File: src/rtl/fsm_serial_tx.sv
// fsm_serial_tx: start/data/parity/stop serial frame transmitter.
// Takes a parallel word over valid/ready and shifts it out LSB-first, framed
// by a low start bit, an optional odd-parity bit and a high stop bit.
// Every output is a flop. The next value of each output is decoded from the
// next state, so the line changes on the same edge as the state register.
module fsm_serial_tx #(
   parameter int DATA_W    = 8,
   parameter bit PARITY_EN = 1'b1
) (
   input  logic              clk,
   input  logic              resetn,
   input  logic              in_valid,
   input  logic [DATA_W-1:0] in_data,
   output logic              in_ready,
   output logic              out,
   output logic              busy,
   output logic              done
);

   localparam int              CNT_W    = $clog2(DATA_W);
   localparam logic [CNT_W-1:0] CNT_LAST = CNT_W'(DATA_W - 1);
   localparam logic [CNT_W-1:0] CNT_ZERO = {CNT_W{1'b0}};
   localparam logic [CNT_W-1:0] CNT_ONE  = CNT_W'(1);

   typedef enum logic [2:0] {
      ST_IDLE   = 3'd0,
      ST_START  = 3'd1,
      ST_DATA   = 3'd2,
      ST_PARITY = 3'd3,
      ST_STOP   = 3'd4
   } state_e;

   // One step of the running parity. The accumulator is seeded with 1, which
   // makes the final value the odd-parity bit.
   function automatic logic par_step(input logic acc, input logic data_bit);
      return acc ^ data_bit;
   endfunction

   state_e              state_q, state_d;
   logic [DATA_W-1:0]   sh_q, sh_d;
   logic [CNT_W-1:0]    cnt_q, cnt_d;
   logic                par_q, par_d;
   logic                out_q, out_d;
   logic                ready_q, ready_d;
   logic                busy_q, busy_d;
   logic                done_q, done_d;
   logic                accept_s;

   // A word is taken only while the registered ready flag is high. That flag
   // is high in IDLE and STOP, so a new frame can follow a stop bit with no gap.
   assign accept_s = in_valid && ready_q;

   // Next-state and datapath update for the frame sequencer.
   always_comb begin
      state_d = state_q;
      sh_d    = sh_q;
      cnt_d   = cnt_q;
      par_d   = par_q;
      case (state_q)
         ST_IDLE: begin
            if (accept_s) begin
               sh_d    = in_data;
               par_d   = 1'b1;
               cnt_d   = CNT_ZERO;
               state_d = ST_START;
            end else begin
               state_d = ST_IDLE;
            end
         end
         ST_START: begin
            state_d = ST_DATA;
         end
         ST_DATA: begin
            sh_d  = {1'b0, sh_q[DATA_W-1:1]};
            par_d = par_step(par_q, sh_q[0]);
            if (cnt_q == CNT_LAST) begin
               cnt_d = CNT_ZERO;
               if (PARITY_EN) begin
                  state_d = ST_PARITY;
               end else begin
                  state_d = ST_STOP;
               end
            end else begin
               cnt_d   = cnt_q + CNT_ONE;
               state_d = ST_DATA;
            end
         end
         ST_PARITY: begin
            state_d = ST_STOP;
         end
         ST_STOP: begin
            if (accept_s) begin
               sh_d    = in_data;
               par_d   = 1'b1;
               cnt_d   = CNT_ZERO;
               state_d = ST_START;
            end else begin
               state_d = ST_IDLE;
            end
         end
         default: begin
            state_d = ST_IDLE;
         end
      endcase
   end

   // Moore output decode of the next state, so outputs can be flops.
   always_comb begin
      out_d   = 1'b1;
      ready_d = 1'b0;
      busy_d  = 1'b1;
      done_d  = 1'b0;
      case (state_d)
         ST_IDLE: begin
            out_d   = 1'b1;
            ready_d = 1'b1;
            busy_d  = 1'b0;
         end
         ST_START: begin
            out_d = 1'b0;
         end
         ST_DATA: begin
            out_d = sh_d[0];
         end
         ST_PARITY: begin
            out_d = par_d;
         end
         ST_STOP: begin
            out_d   = 1'b1;
            ready_d = 1'b1;
            done_d  = 1'b1;
         end
         default: begin
            out_d   = 1'b1;
            ready_d = 1'b1;
            busy_d  = 1'b0;
         end
      endcase
   end

   // State, datapath and output registers. Reset drops any frame in flight
   // and forces the line high immediately.
   always_ff @(posedge clk or negedge resetn) begin
      if (!resetn) begin
         state_q <= ST_IDLE;
         sh_q    <= {DATA_W{1'b0}};
         cnt_q   <= CNT_ZERO;
         par_q   <= 1'b0;
         out_q   <= 1'b1;
         ready_q <= 1'b1;
         busy_q  <= 1'b0;
         done_q  <= 1'b0;
      end else begin
         state_q <= state_d;
         sh_q    <= sh_d;
         cnt_q   <= cnt_d;
         par_q   <= par_d;
         out_q   <= out_d;
         ready_q <= ready_d;
         busy_q  <= busy_d;
         done_q  <= done_d;
      end
   end

   assign in_ready = ready_q;
   assign out      = out_q;
   assign busy     = busy_q;
   assign done     = done_q;

endmodule

File: config.mk
export PLATFORM = ihp-sg13g2
export DESIGN_NAME = fsm_serial_tx
export DESIGN_NICKNAME = d
export VERILOG_FILES = /design/src/rtl/fsm_serial_tx.sv
export SDC_FILE = /design/constraint.sdc
export NUM_CORES = 1
export LEC_CHECK = 0
export BUFFER_PORTS_ARGS = -buffer_cell sg13g2_buf_1
export CAP_MARGIN = 30
export CORE_AREA = 18 18 81 84
export CTS_BUF_LIST = sg13g2_buf_16
export DETAILED_ROUTE_END_ITERATION = 10
export DIE_AREA = 0 0 99 102
export PLACE_DENSITY = 0.69
export REMOVE_ABC_BUFFERS = 1
export SLEW_MARGIN = 25
export SYNTH_ARGS = -nofsm -noshare
export SYNTH_HDL_FRONTEND = slang
export SYNTH_SLANG_ARGS = --single-unit
File: constraint.sdc
create_clock -name clk -period 0.81 [get_ports clk]
set_input_delay 0.162 -clock clk [delete_from_list [all_inputs] [get_ports clk]]
set_output_delay 0.162 -clock clk [all_outputs]
set_load 0.01 [all_outputs]
==> metrics, run 1 <==
Die Y=102 um; Antenna Nets Post-Route=0; first drt pass iteration count=2; top_reg_cell synth=dfrbpq_1; Avg Cell Area, Syn=18.3 sq um; largest net degree at the start of global routing=9; total die area=10100 sq um; critical path, cell by cell=nand2b_2, nor2_2, or2_2, buf_4, o21ai_1; Final Cell Area=2000 sq um; detailed-route DRC error count=0; CTS Buf Count=5; root buffer cell=buf_16; static leakage=139 nW; Final Setup Violations=12; first-pass GRT wire length=4220 um; status=complete, but fails checks; CP endpoint kind=flip-flop; post-place instance area=1690 sq um; Reg area=885 sq um; critical path's top delay family=simple AND/OR/NAND/NOR gates; most frequent cells after synthesis=dfrbpq_1 (18), inv_1 (13), o21ai_1 (11); largest area contributor in the netlist=dfrbpq_1; crit path kind=flip-flop to flip-flop; failing checks=setup timing; Worst Path Required=0.82 ns; fmax=1.20 GHz; most numerous cell in the Yosys netlist=dfrbpq_1; clk sinks=18; Ports=15; count of final hold-check violations=0; Starting Density=37.0%; Tmin final=0.836 ns; diodes inserted=0; htree depth=2; Max Slew Vio Count=0; # rows=17; Slowest-stage cell, CP=dfrbpq_2; Area contributors post-synth=dfrbpq_1 (59%), o21ai_1 (6.7%), a22oi_1 (5.1%), inv_1 (4.8%), a21oi_1 (2.4%); largest fanout on the critical path=4; initial antenna violation count=0; Fillers=236; Vias/cell=5.21; CP arrival=0.85 ns; P per Cell Area=2170 nW/um^2; gpl congestion=0.482; post-route clock period utilization=103%; Routed wire per std cell=20.8 um; clock-pin slew on the worst setup and hold paths=0.02 ns; worst slew pin tran=0.164 ns; GRT Total Usage=4.06%; Metal3 Usage GRT=6.76%; Seq/Total Area, Yosys=59.4%; Rel. slew slack=93.5%; share of layout cells above drive strength 1=21.7%; reported max-cap violation count=0; Hold Path Class=primary input to flip-flop; Core ar.=4010 sq um; setup repair after global routing missed its margin=yes; GR Metal2 Demand/Resource=9.73%; top-area cell type share of the netlist area=59.4%; Multi-input gate area=499 sq um; Synth Cell Area=1480 sq um; CTS max path bufs=2; setup ws final=-0.0264 ns; vias in the first global route=687; Cell variety after synth=24; pins over their fanout limit=0; WL final=2500 um; DR iter-0 viols=19; Crit path largest cell delay=0.18 ns; CP startpoint kind=flip-flop; gr busiest metal=Metal2; Worst VDD drop=10.5 mV; Die W=99 um; post-detail-place hpwl=1930 um; Remaining Overflow, GRT=0; routing usage on Metal4=0%; #FFs+latches synth=18; WP buf/inv=1; total number of yosys warnings=1; Tapcell Cnt=0; Skew-Pair Late Insertion Delay=0.13 ns; via count=625; Setup Skew=0.00236 ns; setup TNS=-0.198 ns; Synth-to-Final Area Change=35.0%; Post-Synthesis Cells=81; Port Buf Inserts=14; CTS tree=done; nets=131
[path summary, 6_finish.rpt]
path | start | endpoint | slack (ns) | cells past startpoint
setup / recovery | done | sh_q[1] | -0.03 | 5
hold / removal | in_data[7] | sh_q[7] | 0.19 | 3
setup reg to reg | done | sh_q[1] | -0.03 | 5
hold reg to reg | sh_q[6] | sh_q[6] | 0.30 | 2
max in group asynchronous | resetn | state_q[1] | 0.33 | 2
min in group asynchronous | resetn | cnt_q[1] | 0.27 | 1
[placed cells by master, fill, tap and decap left out, drive strengths merged, types with 2 or more instances in the layout]
cell type  instances
a21oi              4
a22oi              7
buf               40
dfrbpq            18
inv               15
nand2              3
nand2b             3
nor2               5
nor3               4
o21ai             11
or2                2
or3                2
[metrics by stage]
step | utilization (%) | power [mW] | std cells | setup slack [ns] | hold slack (ns)
detailed placement | 42.2 | 3.01 | 109 | -0.0368 | 0.286
global route | 50.0 | 4.60 | 120 | -0.0747 | 0.205
CTS | 49.3 | 4.33 | 119 | -0.0301 | 0.191
floorplan | - | 2.53 | 78 | -0.102 | 0.258
global placement | 42.2 | 2.95 | 109 | -0.0229 | 0.280
finish | 50.0 | 4.34 | 120 | -0.0264 | 0.194
[metal layers]
metal   vias up  wire (um)
Metal1      361          -
Metal2      260       1340
Metal3        4       1130
Metal4        0         22
Metal5        -          0
[final cells by class]
type / count / area share [%]
Timing Repair Buffer: 35 / 15.5
Inverter: 13 / 3.53
Clock inverter: 2 / 0.543
Sequential cell: 18 / 44.2
Clock buffer: 5 / 11.3
Multi-Input combinational cell: 47 / 24.9
[worst min-delay path, delay by kind of cell]
kind,cells,cell delay [ns]
simple gates,1,0.03
compound gates,1,0.04
buf+inv,1,0.05
[power breakdown]
| part | switching [mW] | internal, mW | total, mW |
|---|---|---|---|
| Sequential | 0.130 | 1.79 | 1.92 |
| Clock | 0.303 | 0.904 | 1.21 |
| Combinational | 0.595 | 0.623 | 1.22 |
[cell families (layout without fill, tap and decap cells)]
| kind of cell | after synthesis | count (layout) | share of synthesized area (%) |
|---|---|---|---|
| simple gates | 23 | 23 | 16.1 |
| compound gates | 22 | 22 | 14.3 |
| flops | 18 | 18 | 59.4 |
| buf+inv | 16 | 55 | 7.95 |
| xor+xnor | 1 | 1 | 0.978 |
| mux | 1 | 1 | 1.22 |
[sequential cells by signal, indices dropped and copies added, names as in the netlist]
register	cells
sh_q	8
cnt_q	3
state_q	2
busy	1
done	1
in_ready	1
out	1
par_q	1
[what timing repair did]
| item | CTS | global route |
|---|---|---|
| pin swaps | 3 | 4 |
| hold buffers | 0 | 0 |
| endpoints found under the setup margin | 14 | 15 |
| gates resized for setup | 5 | 5 |
| setup buffers | 3 | 1 |
Note: power is estimated with default switching activity, not from simulation.
==> inputs of run 2 (changes only) <==
CORE_AREA = 20 20 83 86   (was 18 18 81 84)
DIE_AREA = 0 0 103 106   (was 0 0 99 102)
==> run 2 against run 1 <==
Net effect:
- critical path type unchanged
- highest routed layer unchanged
- the flow still finishes with violations (setup timing)
- power down 0.68%
- final cell count increased by 0.83%
- clock skew fell by 0.00089 ns
- non-clock buffer count is 1 higher
- fmax shrank 2.5%
- sequential cell count unchanged
- register-to-register slack worse by 0.02 ns
- worst setup slack lost 0.022 ns
- utilization grew 3.1 points
==> metrics, run 2 (synthesis results as in run 1) <==
most frequent cells in the layout=buf_1 (29), dfrbpq_1 (16), inv_1 (15); crit path kind=flip-flop to flip-flop; total die area=10900 sq um; Worst Path Required=0.82 ns; clock-pin slew on the worst setup and hold paths=0.02 ns; post-route insts no fill=121; # rows=16; status=complete, but fails checks; htree depth=2; critical path, cell by cell=nand2b_2, nor2_2, or2_2, buf_2, a21oi_1; post-route clock period utilization=106%; HP Start=in_data[7]; clk sinks=18; Fillers=219; max reg flops=8; Cells after DPL=107; Routed wire per std cell=20.8 um; Port Buf Inserts=14; gpl congestion=0.499; vias in the first global route=710; DR iter-0 viols=43; fmax=1.17 GHz; Vias/cell=5.57; Tapcell Cnt=0; CTS Buf Count=5; static leakage=124 nW; pins over their fanout limit=0; Starting Density=39.3%; Core ar.=3770 sq um; Most flops, register=sh_q; Ports=15; GRT Total Usage=3.57%; setup repair after global routing missed its margin=yes; CTS max path bufs=2; count of final hold-check violations=0; CTS tree=done; reg2reg start=done; first drt pass iteration count=3; WL final=2520 um; first-pass GRT wire length=4200 um; Tot Pwr=4.32 mW; largest net degree at the start of global routing=9; most common cell after layout, fill and taps aside=buf_1; DP Worst Slack=-0.0591 ns; hold slack=0.197 ns; largest fanout on the critical path=5; P per Cell Area=2160 nW/um^2; CP startpoint kind=flip-flop; Die Y=106 um; CP endpoint kind=flip-flop; Hold Path Class=primary input to flip-flop; Die W=103 um; hold_buf cts=0; Final Setup Violations=12; Rel. slew slack=92.9%; initial antenna violation count=0; nets=132; crit path from=done; share of layout cells above drive strength 1=17.4%; setup ws final=-0.0482 ns; biggest registers after layout=sh_q (8), cnt_q (3), state_q (2); via count=674; Slowest-stage cell, CP=dfrbpq_1; reported max-cap violation count=0; root buffer cell=buf_16; worst slew pin tran=0.179 ns; Remaining Overflow, GRT=0; post-detail-place hpwl=1890 um; diodes inserted=0; Tmin final=0.858 ns; setup TNS=-0.370 ns; Crit path largest cell delay=0.17 ns; CP arrival=0.87 ns; Antenna Nets Post-Route=0; detailed-route DRC error count=0; failing checks=setup timing; Max Slew Vio Count=0; Setup Skew=0.00147 ns; Worst VDD drop=9.09 mV; Synth-to-Final Area Change=34.8%; Skew-Pair Late Insertion Delay=0.13 ns
[run 2: area by class of cell]
class                      instances  area (sq um)  area share [%]
clock buffer                       5           227            11.3
clock inverter                     2          10.9           0.544
inverter                          13          70.8            3.54
multi-input combinational         47           484            24.2
sequential                        18           885            44.2
timing repair buffer              36           323            16.1
[run 2: critical path, delay by kind of cell (launching register included)]
family | cells | cell delay (ns)
buf+inv | 1 | 0.09
compound gates | 1 | 0.06
flops | 1 | 0.17
simple gates | 3 | 0.42
[run 2: metrics by stage]
step | utilization (%) | instance area [sq um]
finish | 53.0 | 2000
global route | 53.0 | 2000
CTS | 51.8 | 1960
detailed placement | 44.1 | 1660
global placement | 44.1 | 1660
floorplan | - | 1440
[run 2: power breakdown]
| group | total (mW) | switching, mW | internal (mW) |
|---|---|---|---|
| logic | 1.19 | 0.577 | 0.613 |
| clock network | 1.21 | 0.301 | 0.904 |
| registers | 1.92 | 0.130 | 1.79 |
[run 2: path summary, 6_finish.rpt]
| path | end | slack [ns] | cells after the start |
|---|---|---|---|
| setup / recovery | cnt_q[0] | -0.05 | 5 |
| hold / removal | sh_q[7] | 0.20 | 3 |
| setup reg to reg | cnt_q[0] | -0.05 | 5 |
| hold reg to reg | cnt_q[1] | 0.29 | 2 |
| max in group asynchronous | out | 0.27 | 2 |
| min in group asynchronous | sh_q[5] | 0.30 | 1 |
[run 2: per-layer routing]
layer,vias up,routed length (um),track usage (%),part of all wire [%]
Metal4,0,23,0,0.91
Metal5,-,0,0,0
Metal1,366,-,-,-
Metal2,304,1330,9.24,53
Metal3,4,1160,5.60,46
[run 2: what timing repair did]
action                     CTS  global route
hold endpoints to repair     0             0
resized for setup            6             2
pin swaps                    5             2
setup endpoints to repair   14            14
setup buffers                3             4
==> inputs of run 3 (changes only) <==
ABC_AREA = 1   (was not set)
CORE_AREA = not set   (was 20 20 83 86)
CORE_MARGIN = 20   (was not set)
CORE_UTILIZATION = 39   (was not set)
DIE_AREA = not set   (was 0 0 103 106)
PLACE_DENSITY = 0.7   (was 0.69)
==> run 3 against run 2 <==
Net effect:
- the flow still finishes with violations (setup timing)
- highest routed layer unchanged
- global-route usage increased by 0.37 points
- die area decreased by 4.1%
- sequential power about the same
- synthesized cell count increased by 8.6%
- critical path depth increased by 3
- clock power about the same
- largest cell class unchanged
- area after synthesis increased by 2.1%
- routed wire length increased by 6.0%
- worst setup slack improved by 0.021 ns
- fmax increased by 2.5%
- final cell count increased by 8.3%
- hold slack improved by 0.0075 ns
- critical path type unchanged
==> metrics, run 3 <==
largest area contributor in the netlist=dfrbpq_1; total number of yosys warnings=1; #FFs+latches synth=18; Final Util=58.7%; Synth-to-Final Area Change=36.0%; Remaining Overflow, GRT=0; Worst Path Required=0.82 ns; Metal2 wire length=1660 um; failing checks=setup timing; reported max-cap violation count=0; Cell variety after synth=18; htree depth=2; Metal3 WL=973 um; biggest registers after layout=sh_q (8), cnt_q (3), state_q (2); largest net degree at the start of global routing=9; Vias/cell=5.19; total die area=10500 sq um; post-detail-place hpwl=1970 um; Multi-input gate area=519 sq um; Reg area=887 sq um; Final Setup Violations=4; top_reg_cell synth=dfrbpq_1; Ports=15; Antenna Nets Post-Route=0; Post-Synthesis Cells=88; Most flops, register=sh_q; root buffer cell=buf_16; status=complete, but fails checks; crit path kind=flip-flop to flip-flop; Setup Skew=0.00159 ns; most frequent cells after synthesis=dfrbpq_1 (18), inv_1 (13), o21ai_1 (10); pins over their fanout limit=0; top sig layer=Metal4; CTS Buf Count=5; most frequent cells in the layout=buf_1 (32), inv_1 (15), dfrbpq_1 (15); post-route clock period utilization=103%; clock-pin slew on the worst setup and hold paths=0.02 ns; hold_buf cts=0; Worst VDD drop=9.81 mV; Port Buf Inserts=14; count of final hold-check violations=0; combinational cell fraction of total power=29.7%; hold slack=0.205 ns; Rel. slew slack=94.7%; first-pass GRT wire length=4450 um; most common cell after layout, fill and taps aside=buf_1; Die W=102 um; Max Slew Vio Count=0; P per Cell Area=2140 nW/um^2; nets=142; Die Y=102 um; sequential share of power=43.0%; Tmin final=0.837 ns; Seq/Total Area, Yosys=58.2%; DR iter-0 viols=42; Skew-Pair Late Insertion Delay=0.13 ns; routed wl Metal4=33 um; initial antenna violation count=0; detailed-route DRC error count=0; Cells after DPL=117; post-route insts no fill=131; largest fanout on the critical path=5; Area contributors post-synth=dfrbpq_1 (58%), o21ai_1 (6.0%), nor2_2 (5.7%), inv_1 (4.7%), a22oi_1 (4.3%); CTS max path bufs=2; via count=680; diodes inserted=0; Starting Density=43.2%; Sw Share=25.7%; Routed wire per std cell=20.4 um; first drt pass iteration count=4; P_sw=1.14 mW; most numerous cell in the Yosys netlist=dfrbpq_1; worst slew pin tran=0.133 ns; clk sinks=18; CP endpoint kind=flip-flop; Synth Cell Area=1520 sq um; Pint=3.27 mW; top-area cell type share of the netlist area=58.2%; static leakage=107 nW; clock power share=27.4%; Avg Cell Area, Syn=17.2 sq um; share of layout cells above drive strength 1=26.7%; CP arrival=0.85 ns; setup repair after global routing missed its margin=yes; max reg flops=8; GRT Total Usage=3.94%; setup ws final=-0.0269 ns; CP startpoint kind=flip-flop; gpl congestion=0.461; vias in the first global route=764; CTS tree=done; Fillers=186; Core ar.=3510 sq um; Tapcell Cnt=0; # rows=15; fmax=1.19 GHz; Hold Path Class=primary input to flip-flop; WL final=2670 um
## run 3: cell types whose count changed after synthesis, sizes merged, moves of 2 or more
cell    previous run  this run
nor3               4         2
nor2b              1         4
or3                2         0
or2                2         0
buf                3         1
nand2              3         9
inv               13        17
nor2               5        12
nand2b             3         1
nand3              0         4
## run 3: cell families after synthesis
| family | count (synthesis) | share of synthesized area (%) |
|---|---|---|
| simple gates | 32 | 20.1 |
| flops | 18 | 58.2 |
| buf+inv | 18 | 8.62 |
| compound gates | 20 | 13.0 |
## run 3: final timing paths
path,start,end,slack [ns],depth (start not counted)
min in group asynchronous,resetn,sh_q[5],0.25,1
setup / recovery,done,sh_q[7],-0.03,8
setup reg to reg,done,sh_q[7],-0.03,8
hold reg to reg,sh_q[7],sh_q[7],0.29,2
max in group asynchronous,resetn,busy,0.36,2
hold / removal,in_data[7],sh_q[7],0.20,3
## run 3: layout make-up
class | instances | share of cell area, %
sequential | 18 | 43.0
timing repair buffer | 37 | 14.9
clock inverter | 2 | 0.528
inverter | 17 | 5.37
clock buffer | 5 | 11.0
multi-input combinational | 52 | 25.2
## run 3: per-stage QoR
| step | TNS (ns) | setup WS, ns | total power [mW] | area (sq um) |
|---|---|---|---|---|
| 5_1_grt | -0.675 | -0.0887 | 4.66 | 2060 |
| 3_5_place_dp | -0.358 | -0.0602 | 3.00 | 1730 |
| 4_1_cts | -0.0290 | -0.0189 | 4.37 | 2020 |
| 2_1_floorplan | -0.0499 | -0.0499 | 2.57 | 1490 |
| 6_report | -0.0536 | -0.0269 | 4.41 | 2060 |
| 3_3_place_gp | -0.0304 | -0.0123 | 2.95 | 1730 |
## run 3: power groups by stage
stage / registers [mW] / clock network (mW) / logic, mW
2_1_floorplan: 1.89 / 0 / 0.673
3_3_place_gp: 1.88 / 0 / 1.06
3_5_place_dp: 1.89 / 0 / 1.11
4_1_cts: 1.90 / 1.22 / 1.26
5_1_grt: 1.92 / 1.25 / 1.48
6_report: 1.90 / 1.21 / 1.31
## run 3: critical path, stage by stage (launching register included)
cell and delay, ns:
dfrbpq_2 0.19, inv_4 0.03, nand2_2 0.05, nor2_2 0.13, buf_8 0.12, nor2_2 0.05, buf_1 0.08, nand2_2 0.03
o21ai_1 0.04
## run 3: layer usage
layer	GRT usage, %	up-vias
Metal1	-	381
Metal5	0	-
Metal4	0	0
Metal2	11.5	293
Metal3	5.16	6
## run 3: timing repair
item	CTS	global route
cloned	0	0
endpoints found under the hold margin	0	0
resized for setup	6	2
pin swaps	4	5
setup endpoints to repair	10	14
setup buffers	3	5
